--- config.mk ---
export PLATFORM = ihp-sg13g2
export DESIGN_NAME = svm_vec_loader
export DESIGN_NICKNAME = d
export VERILOG_FILES = /design/src/rtl/svm_pkg.sv /design/src/rtl/svm_vec_loader.sv
export SDC_FILE = /design/constraint.sdc
export NUM_CORES = 1
export LEC_CHECK = 0
export ABC_AREA = 1
export BUFFER_PORTS_ARGS = -buffer_cell sg13g2_buf_2
export CAP_MARGIN = 20
export CORE_UTILIZATION = 43
export CTS_CLUSTER_SIZE = 8
export DETAILED_ROUTE_END_ITERATION = 10
export GPL_TIMING_DRIVEN = 0
export PLACE_DENSITY_LB_ADDON = 0.12
export SETUP_SLACK_MARGIN = 0.1
export SLEW_MARGIN = 20
export SYNTH_ARGS = -nofsm -noshare
export SYNTH_HDL_FRONTEND = slang
export SYNTH_SLANG_ARGS = --single-unit
--- constraint.sdc ---
create_clock -name clk -period 3.48 [get_ports clk]
set_input_delay 0.696 -clock clk [delete_from_list [all_inputs] [get_ports clk]]
set_output_delay 0.696 -clock clk [all_outputs]
set_load 0.005 [all_outputs]
--- src/rtl/svm_pkg.sv ---
// Shared types and widths for the SVM feature-loading path.
// FIFO_DATA_WIDTH is common to the ROM DMA controller, the ROM data FIFO and the vector loader.
package svm_pkg;

    localparam int FIFO_DATA_WIDTH = 8;

    typedef enum logic [1:0] {
        IDLE,
        ASSEMBLE,
        OUTPUT,
        DONE
    } t_vec_loader_states;

endpackage

--- src/rtl/svm_vec_loader.sv ---
// Pops ROM bytes from a first-word-fall-through FIFO, packs them little-endian into words
// and hands each word, tagged with its index, to the SVM datapath over valid/ready.
module svm_vec_loader #(
    parameter int FIFO_DATA_WIDTH = svm_pkg::FIFO_DATA_WIDTH,
    parameter int BYTES_PER_WORD  = 2,
    parameter int MAX_WORDS       = 64,
    parameter int WORD_WIDTH      = FIFO_DATA_WIDTH * BYTES_PER_WORD,
    parameter int CNT_WIDTH       = $clog2(MAX_WORDS + 1)
) (
    input  logic                       clk,
    input  logic                       reset_n,
    input  logic [FIFO_DATA_WIDTH-1:0] fifo_data_out,
    input  logic                       fifo_empty,
    output logic                       fifo_data_pop,
    input  logic                       start_load,
    input  logic                       abort,
    input  logic [CNT_WIDTH-1:0]       cfg_num_words,
    output logic [WORD_WIDTH-1:0]      vec_word_data,
    output logic                       vec_word_valid,
    input  logic                       vec_word_ready,
    output logic [CNT_WIDTH-1:0]       vec_word_idx,
    output logic                       vec_word_last,
    output logic                       busy,
    output logic                       load_done
);

    import svm_pkg::*;

    localparam int BCNT_W = (BYTES_PER_WORD > 1) ? $clog2(BYTES_PER_WORD) : 1;
    localparam logic [BCNT_W-1:0]    LAST_LANE = BCNT_W'(BYTES_PER_WORD - 1);
    localparam logic [CNT_WIDTH-1:0] MAX_CNT   = CNT_WIDTH'(MAX_WORDS);

    t_vec_loader_states state_q, state_d;

    logic [CNT_WIDTH-1:0]  num_words_q;
    logic [CNT_WIDTH-1:0]  word_cnt_q;
    logic [BCNT_W-1:0]     byte_cnt_q;
    logic [WORD_WIDTH-1:0] word_q;
    logic                  load_done_q;
    logic                  is_last;
    logic                  handshake;

    function automatic logic [CNT_WIDTH-1:0] clamp_words(input logic [CNT_WIDTH-1:0] n);
        return (n > MAX_CNT) ? MAX_CNT : n;
    endfunction

    assign is_last   = (word_cnt_q == num_words_q - 1'b1);
    assign handshake = vec_word_valid & vec_word_ready;

    always_ff @(posedge clk or negedge reset_n) begin
        if (!reset_n) begin
            state_q <= IDLE;
        end else begin
            state_q <= state_d;
        end
    end

    always_comb begin
        state_d        = state_q;
        fifo_data_pop  = 1'b0;
        vec_word_valid = 1'b0;
        vec_word_last  = 1'b0;
        busy           = (state_q != IDLE);
        case (state_q)
            IDLE: begin
                if (start_load) begin
                    state_d = (cfg_num_words == '0) ? DONE : ASSEMBLE;
                end
            end
            ASSEMBLE: begin
                fifo_data_pop = !fifo_empty;
                if (!fifo_empty && byte_cnt_q == LAST_LANE) begin
                    state_d = OUTPUT;
                end
            end
            OUTPUT: begin
                vec_word_valid = 1'b1;
                vec_word_last  = is_last;
                if (vec_word_ready) begin
                    state_d = is_last ? DONE : ASSEMBLE;
                end
            end
            DONE: begin
                state_d = IDLE;
            end
            default: begin
                state_d = IDLE;
            end
        endcase
        // Abort wins over every transition; a pop already decoded this cycle still goes out.
        if (abort) begin
            state_d = IDLE;
        end
    end

    always_ff @(posedge clk or negedge reset_n) begin
        if (!reset_n) begin
            num_words_q <= '0;
            word_cnt_q  <= '0;
            byte_cnt_q  <= '0;
            word_q      <= '0;
            load_done_q <= 1'b0;
        end else begin
            load_done_q <= (state_d == DONE);
            if (abort) begin
                word_cnt_q <= '0;
                byte_cnt_q <= '0;
                word_q     <= '0;
            end else begin
                case (state_q)
                    IDLE: begin
                        if (start_load) begin
                            num_words_q <= clamp_words(cfg_num_words);
                            word_cnt_q  <= '0;
                            byte_cnt_q  <= '0;
                        end
                    end
                    ASSEMBLE: begin
                        if (fifo_data_pop) begin
                            for (int i = 0; i < BYTES_PER_WORD; i++) begin
                                if (byte_cnt_q == BCNT_W'(i)) begin
                                    word_q[i*FIFO_DATA_WIDTH +: FIFO_DATA_WIDTH] <= fifo_data_out;
                                end
                            end
                            byte_cnt_q <= (byte_cnt_q == LAST_LANE) ? '0 : byte_cnt_q + 1'b1;
                        end
                    end
                    OUTPUT: begin
                        if (handshake && !is_last) begin
                            word_cnt_q <= word_cnt_q + 1'b1;
                        end
                    end
                    default: begin
                    end
                endcase
            end
        end
    end

    assign vec_word_data = word_q;
    assign vec_word_idx  = word_cnt_q;
    assign load_done     = load_done_q;

endmodule
# After elaboration in Yosys (flattened, before gate mapping)
# Index checks and enable logic that the tools add are counted.
[op_classes]
addsub = 3
magnitude_cmp = 1
n_eq_ne = 9
n_mux = 25
bitwise = 2
n_reduce_logical = 17
[op_table]
columns = ["operator", "count"]
rows = [
  ["16-bit two-way mux", 3],
  ["7-bit two-way mux", 4],
  ["8-bit two-way mux", 2],
  ["3-bit AND reduction", 5],
  ["7-bit case mux with 2 select lines", 1],
  ["2-bit two-way mux", 6],
  ["3-bit inequality test, second input constant", 3],
  ["2-bit case mux with 4 select lines", 1],
  ["2-bit nonzero test", 4],
  ["7-bit by 1-bit adder with 7-bit output, second input constant", 1],
  ["7-bit equality test", 1],
  ["7-bit greater-than comparator, second input constant", 1],
  ["7-bit logical NOT", 1],
  ["1-bit two-way mux", 7],
  ["7-bit by 1-bit subtractor with 7-bit output, second input constant", 1],
  ["2-bit equality test, second input constant", 3],
  ["3-bit nonzero test", 2],
  ["2-bit by 1-bit equality test with 1-bit output, second input constant", 1],
  ["1-bit logical AND", 2],
  ["1-bit logical NOT", 2],
  ["2-bit logical NOT", 1],
  ["2-bit inequality test, second input constant", 1],
  ["1-bit case mux with 2 select lines", 1],
  ["1-bit adder, second input constant", 1],
  ["other kinds (2)", 2],
]
[totals]
ff_bits = 34
in_bits = 21
output_inout_bits = 28

# Logic depth before layout (Yosys ltp)
# Gate-level depths: netlist (run 1).
[logic_depth]
depth_word = 7
mapped_depth = 14
depth_no_buf = 13

# Least setup slack after synthesis (run 1)
# OpenSTA, ideal clock, no wires.
[synth_timing]
kind = "input-to-output"
startpoint = "in fifo_empty"
endpoint = "out fifo_data_pop"
arrival_ps = 856
t_required_ps = 2784
slack_ps = 1928
stages = 3
n_path_buf = 0
cell_sequence = "inv_1 > nand2_1 > inv_1"
[synth_via]
elab_chain_cells = 2
[synth_lines]
columns = ["item", "line", "source"]
rows = [
  ["start, declared", "svm_vec_loader.sv:13", "input logic fifo_empty,"],
  ["1-bit logical NOT", "svm_vec_loader.sv:71", "fifo_data_pop = !fifo_empty;"],
  ["1-bit two-way mux", "svm_vec_loader.sv:64", "case (state_q)"],
  ["end, declared", "svm_vec_loader.sv:14", "output logic fifo_data_pop,"],
]
# Every way passes these cells.

# Worst setup path in the final report (run 1)
[layout_timing]
startpoint = "reg num_words_q[1]"
endpoint = "out vec_word_last"
[layout_via]
elab_chain_cells = 3
[layout_lines]
columns = ["item", "line", "source"]
rows = [
  ["start, declared", "svm_vec_loader.sv:35", "logic [CNT_WIDTH-1:0] num_words_q;"],
  ["start signal, assigned", "svm_vec_loader.sv:113", "num_words_q <= clamp_words(cfg_num_words);"],
  ["7-bit by 1-bit subtractor with 7-bit output", "svm_vec_loader.sv:47", "assign is_last = (word_cnt_q == num_words_q - 1'b1);"],
  ["7-bit equality test", "svm_vec_loader.sv:47", ""],
  ["1-bit two-way mux", "svm_vec_loader.sv:64", ""],
  ["end, declared", "svm_vec_loader.sv:22", "output logic vec_word_last,"],
]
# Every way passes these cells.

==> metrics, run 1 <==
Syn. warnings=1; Hold Buf Count CTS=0; vias per cell=about 5.2; IO buf count=48; Total Nets Final=about 320; Clock Pin Slew Worst Setup and Hold Paths=0.04 ns; xor-xnor portion of the synthesized cell area=0.03137; CP max FO=4; core area=7185 um2; sequential element share of the synthesized area=0.5143; Critical Path Sink Type=output port; outcome=complete, no violations; number of library cell types mapped by synthesis=20; pwr dens=224.6 nW/um2; simple-gate portion of the synthesized area=0.2880; period utilization=0.5373; # H-tree levels=3; type of origin of the critical path=flip-flop; Net Count, Synth=around 250; # Max-Cap Violations=0; static leakage power=0.2188 uW; Synth Cell Area=roughly 3200 um2; global-route wire length before repair=10,320 um; Filler Cell Count=between 400 and 500; Starting Density=0.4508; worst vdd ir=0.005537 V; max-slew violations=0; compound-gate portion of the synthesized area=0.07898; max-fanout violation count=0; routed len/inst=20.75 um; FF+latch count, synth=34; GRT Total Usage=0.06482; register area=1666 um2; final worst path period need=approximately 1.9 ns; largest family of logic cells by synthesized area=simple AND/OR/NAND/NOR gates; Hold WS=0.2975 ns; Sink Count=34; Hold Crit Class=reg -> reg; 1st-pass router iterations=4; HPWL Detailed=5056 um; final core utilization=0.5452; multi-input logic area=1290 um2; final hold viol count=0; DRC violations left=0; antenna violations before repair=0; gpl congestion=0.4787; antenna-violating nets left=0; IO Pins=49; global route total overflow=0; gate count after technology mapping=231; Die ar.=14,830 um2; CTS Buffer Depth=2; Die Wd=121.8 um; Initial DRC Count=49; WS Path Type=reg -> out; Slew @ Worst Pin=0.2434 ns; headroom to the max-slew limit=0.9029; P&R area growth vs syn=20.95%; Die H=121.8 um; Worst Skew=0.005782 ns; Critical Path AT=1.17 ns; setup_tns=0 ns; Achievable Freq=between 500 and 600 MHz; pin count of the biggest net entering global routing=9; clock latency on the worst-skew pair=0.22 ns; via count=1,572; diodes inserted=0; mux contribution to synthesized area=0; clk root buf=buf_4; vias in the first global route=1,741; CTS tree=done; Tap Count=0; RSZ-0062 raised after global routing=no; Final Setup Violations=0; setup repair bufs after CTS=0; Post-CTS Resized=0; drt total wl=6328 um; share of cells above drive strength 1=0.2164; Row Count=22; CTS Buf Count=9; synthesized area per cell=14.02 um2; Required @ worst endpoint=about 2.8 ns
[worst paths after layout]
path | startpoint | to | slack (ns) | cells after the start
max | num_words_q[1] | vec_word_last | 1.61 | 8
min | vec_word_data[7] | vec_word_data[7] | 0.30 | 2
max reg2reg | state_q[0] | vec_word_data[14] | 2.08 | 10
min reg2reg | vec_word_data[7] | vec_word_data[7] | 0.30 | 2
max in group asynchronous | reset_n | num_words_q[5] | 2.17 | 4
min in group asynchronous | reset_n | vec_word_data[6] | 0.94 | 3
[critical path: stages (launching register included)]
cell      delay (ns)
dfrbpq_1        0.22
nor2_2          0.10
nand4_1         0.19
nand2_1         0.09
xnor2_1         0.07
nor2_1          0.06
nand2_1         0.08
inv_1           0.06
buf_2           0.08
[sequential cells by signal (all words and copies together) (netlist names)]
register	flops
vec_word_data	16
state_q	2
load_done	1
vec_word_idx	7
byte_cnt_q	1
num_words_q	7
[logic make-up after synthesis]
kind of cell / after synthesis
compound gates: 28
xor+xnor: 7
buf+inv: 47
flops: 34
simple gates: 115
[synthesized netlist by cell type]
cell type / instances / area [um2]
a21oi_1: 3 / 27.22
a22oi_1: 1 / 10.85
buf_1: 3 / 21.77
buf_2: 3 / 27.22
buf_4: 1 / 14.52
dfrbpq_1: 34 / 1666
inv_1: 39 / 212.3
inv_2: 1 / 7.258
nand2_1: 46 / 333.8
nand2_2: 1 / 10.89
nand3_1: 28 / 254.0
nand4_1: 2 / 21.77
nor2_1: 22 / 159.7
nor2_2: 3 / 32.66
nor2b_1: 3 / 27.22
nor3_1: 9 / 81.65
nor4_1: 1 / 10.89
o21ai_1: 24 / 217.7
xnor2_1: 4 / 58.06
xor2_1: 3 / 43.55
[placed cells by master, fill, tap and decap left out]
| master | instances |
|---|---|
| a21oi_1 | 3 |
| a22oi_1 | 1 |
| buf_1 | 14 |
| buf_2 | 51 |
| buf_4 | 10 |
| dfrbpq_1 | 34 |
| inv_1 | 45 |
| inv_2 | 1 |
| nand2_1 | 46 |
| nand2_2 | 1 |
| nand3_1 | 28 |
| nand4_1 | 2 |
| nor2_1 | 22 |
| nor2_2 | 3 |
| nor2b_1 | 3 |
| nor3_1 | 9 |
| nor4_1 | 1 |
| o21ai_1 | 24 |
| xnor2_1 | 4 |
| xor2_1 | 3 |
[cell type report]
| cell class | count | share of cell area |
|---|---|---|
| buffer | 7 | 0.01621 |
| clock buffer | 9 | 0.03335 |
| clock inverter | 6 | 0.008337 |
| inverter | 40 | 0.05604 |
| multi-input combinational | 150 | 0.3293 |
| sequential | 34 | 0.4252 |
| timing repair buffer | 59 | 0.1315 |
[metal layers]
layer   GRT usage  routed length [um]  vias up
Metal1          -                   -      901
Metal5          0                   0        -
Metal4          0                  22        0
Metal3     0.1054                2921        6
Metal2     0.1601                3384      665
[power breakdown]
part	internal [uW]	switching (uW)
Sequential	566	11.5
Clock	99.8	96.2
Combinational	46.6	59.8
Total	712	167
[metrics by stage]
step	area (um2)	setup slack (ns)	cells	power, uW
floorplan	3239	1.928	231	645.4
global placement	3674	1.765	279	685.8
detailed placement	3754	1.652	290	690.8
CTS	3917	1.578	305	888.6
global route	3917	1.418	305	924.0
finish	3917	1.610	305	879.7
(Power assumes the default switching activity.)
==> inputs of run 2 (changes only) <==
--- a/config.mk
+++ b/config.mk
@@ -5,7 +5,7 @@
 export SDC_FILE = /design/constraint.sdc
 export NUM_CORES = 1
 export LEC_CHECK = 0
-export ABC_AREA = 1
+export ABC_AREA = 0
 export BUFFER_PORTS_ARGS = -buffer_cell sg13g2_buf_2
 export CAP_MARGIN = 20
 export CORE_UTILIZATION = 43
==> constraint.sdc (replaced) <==
create_clock -name clk -period 1.9 [get_ports clk]
set_input_delay 0.38 -clock clk [delete_from_list [all_inputs] [get_ports clk]]
set_output_delay 0.38 -clock clk [all_outputs]
set_load 0.005 [all_outputs]
==> metrics, run 2 <==
Yosys top cell area share=0.5097 (-0.004569); max-fanout violation count=0 (unchanged); Syn. warnings=1 (unchanged); top cells by area, synth=dfrbpq_1 (51%), nand2_1 (9.8%), o21ai_1 (6.7%); Hold Crit Class=reg -> reg; IO buf count=48 (unchanged); DRC violations left=0 (unchanged); # H-tree levels=3 (unchanged); CTS tree=done; drt total wl=7153 um (+13%); final hold viol count=0 (unchanged); Achievable Freq=roughly 600 MHz; most frequent CP cell=buf_2; most common cell after layout, fill and taps aside=buf_2; vias in the first global route=1,762 (+1.2%); static leakage power=0.2147 uW (-1.8%); Starting Density=0.4523 (+0.001528); antenna violations before repair=0 (unchanged); via count=1,669 (+6.2%); P&R area growth vs syn=21.99%; share of cells above drive strength 1=0.2138 (-0.002600); FF+latch count, synth=34 (unchanged); Net Count, Synth=232 (-7.9%); diodes inserted=0 (unchanged); IO Pins=49 (unchanged); period utilization=0.8710; Final Setup Violations=0 (unchanged); final worst path period need=1.655 ns; Slew @ Worst Pin=0.3074 ns (+0.06399 ns); Clock Pin Slew Worst Setup and Hold Paths=0.04 ns (about the same); most frequent cells in the layout=buf_2 (51), nand2_1 (44), dfrbpq_1 (34), o21ai_1 (24), buf_1 (22); 1st-pass router iterations=4 (unchanged); max-slew violations=0 (unchanged); number of flip-flops in the largest register=16 (unchanged); gate count after technology mapping=211 (-8.7%); worst stage delay on the critical path=0.19 ns (-0.03 ns); Post-synth top cells=nand2_1 (44), dfrbpq_1 (34), o21ai_1 (24), a21oi_1 (17), nand2b_1 (16); Worst Skew=0.005384 ns (-0.0003974 ns); sequential element share of the synthesized area=0.5097 (-0.004569); Hold Buf Count CTS=0 (unchanged); number of library cell types mapped by synthesis=25 (+25%); Tap Count=0 (unchanged); Sink Count=34 (unchanged); Placed Cells=273 (-5.9%); pwr dens=389.9 nW/um2 (+74%); Slowest cell on crit path=dfrbpq_1; core area=7225 um2 (+0.56%); type of origin of the critical path=flip-flop; critical path cell sequence=buf_2 > buf_2 > nor2b_1 > a221oi_1 > nand3b_1 > a221oi_1 > buf_2 > buf_2; global-route wire length before repair=11,120 um (+7.7%); GRT Total Usage=0.06881 (+0.003994); HPWL Detailed=5643 um (+12%); synthesized area per cell=15.49 um2 (+10%); vias per cell=5.755 (+12%); gpl congestion=0.4852 (+1.4%); CTS Buffer Depth=2 (unchanged); outcome=complete, no violations; Critical Path Sink Type=output port; WS Path Type=reg -> out; clk root buf=buf_4; worst vdd ir=0.002819 V (-49%); Synth Cell Area=3268 um2 (+0.90%); pin count of the biggest net entering global routing=9 (unchanged); # Max-Cap Violations=0 (unchanged); Metal3 wire len=3456 um (+18%); Initial DRC Count=82 (+67%); global route total overflow=0 (unchanged); Metal4 WL=72 um (+230%); top_reg_cell synth=dfrbpq_1; CP max FO=8 (+4); Die H=122.2 um (+0.32%); Die Wd=122.2 um (+0.32%); headroom to the max-slew limit=0.8774 (-0.02552); Required @ worst endpoint=1.52 ns (-1.26 ns); Critical Path AT=1.27 ns (+0.10 ns); clock latency on the worst-skew pair=0.22 ns (about the same); RSZ-0062 raised after global routing=no; WL Metal2=3623 um (+7.1%); cell with the most instances after synthesis=nand2_1; Row Count=22 (unchanged); Die ar.=14,930 um2 (+0.64%); Total Nets Final=307 (-4.7%); CTS Buf Count=9 (unchanged); setup_tns=0 ns (unchanged); largest area contributor in the netlist=dfrbpq_1; routed len/inst=24.67 um (+19%); antenna-violating nets left=0 (unchanged); Final Non-Filler Cells=290 (-4.9%)
==> run 2: cell count changes after synthesis, sizes merged, moves of 6 or more <==
cell | before | now
inv | 40 | 9
nand3 | 28 | 4
nor2 | 25 | 5
nand2b | 0 | 16
a21oi | 3 | 17
nor2b | 3 | 9
==> run 2: critical path, delay by kind of cell, from the launching register on <==
kind                   cells  cell delay (ns)
flip-flops                 1             0.19
AND/OR/NAND/NOR            2             0.23
AO/OA/AOI/OAI              2             0.22
buffers and inverters      4             0.41
==> run 2: path summary, 6_finish.rpt <==
path,startpoint,endpoint,slack [ns],depth (start not counted)
max,vec_word_idx[0],vec_word_last,0.25,8
min,vec_word_data[6],vec_word_data[6],0.28,2
max reg2reg,vec_word_idx[0],vec_word_idx[2],0.41,10
min reg2reg,vec_word_data[6],vec_word_data[6],0.28,2
max in group asynchronous,reset_n,vec_word_idx[2],1.04,3
min in group asynchronous,reset_n,vec_word_idx[6],0.55,2
==> run 2: repair_timing <==
| action | CTS | global route |
|---|---|---|
| setup endpoints to repair | 1 | 1 |
| pin swaps | 0 | 2 |
| setup buffers | 1 | 1 |
| gates resized for setup | 0 | 2 |
==> run 2: final cells by class <==
type	instances	area, um2
clock inverter	6	32.66
fill	439	3239
buffer	9	68.95
multi-input combinational	159	1484
inverter	9	50.80
sequential	34	1666
timing repair buffer	64	553.4
clock buffer	9	130.6
==> run 2: cell families after synthesis <==
family                 Yosys count  synth area share
multiplexers                     3           0.01666
buffers and inverters           18           0.03609
XOR/XNOR                         5           0.02221
AO/OA/AOI/OAI                   46            0.1349
AND/OR/NAND/NOR                105            0.2804
flip-flops                      34            0.5097
==> run 2: per-stage QoR <==
stage                     hold slack [ns]  worst slack, ns  cell area (um2)  power [uW]    util
after floorplan                    0.2697           0.6082             3268        1129       -
after global placement             0.2718           0.3231             3703        1190  0.5126
after detailed placement           0.2764           0.2705             3805        1200  0.5266
after CTS                          0.2873           0.1723             3975        1559  0.5502
after global routing               0.3006           0.1053             3986        1615  0.5517
final                              0.2805           0.2452             3986        1554  0.5517
==> run 2: layer usage <==
layer / vias up / global-route usage / part of all wire
Metal5: - / 0 / 0
Metal4: 0 / 0 / 0.010
Metal3: 19 / 0.1193 / 0.48
Metal2: 742 / 0.1603 / 0.51
Metal1: 908 / - / -
==> run 2: where the power goes <==
| group | internal [uW] | switching, uW |
|---|---|---|
| registers | 1020 | 20.3 |
| clock network | 183 | 181 |
| logic | 74.1 | 79.9 |
| total | 1270 | 281 |
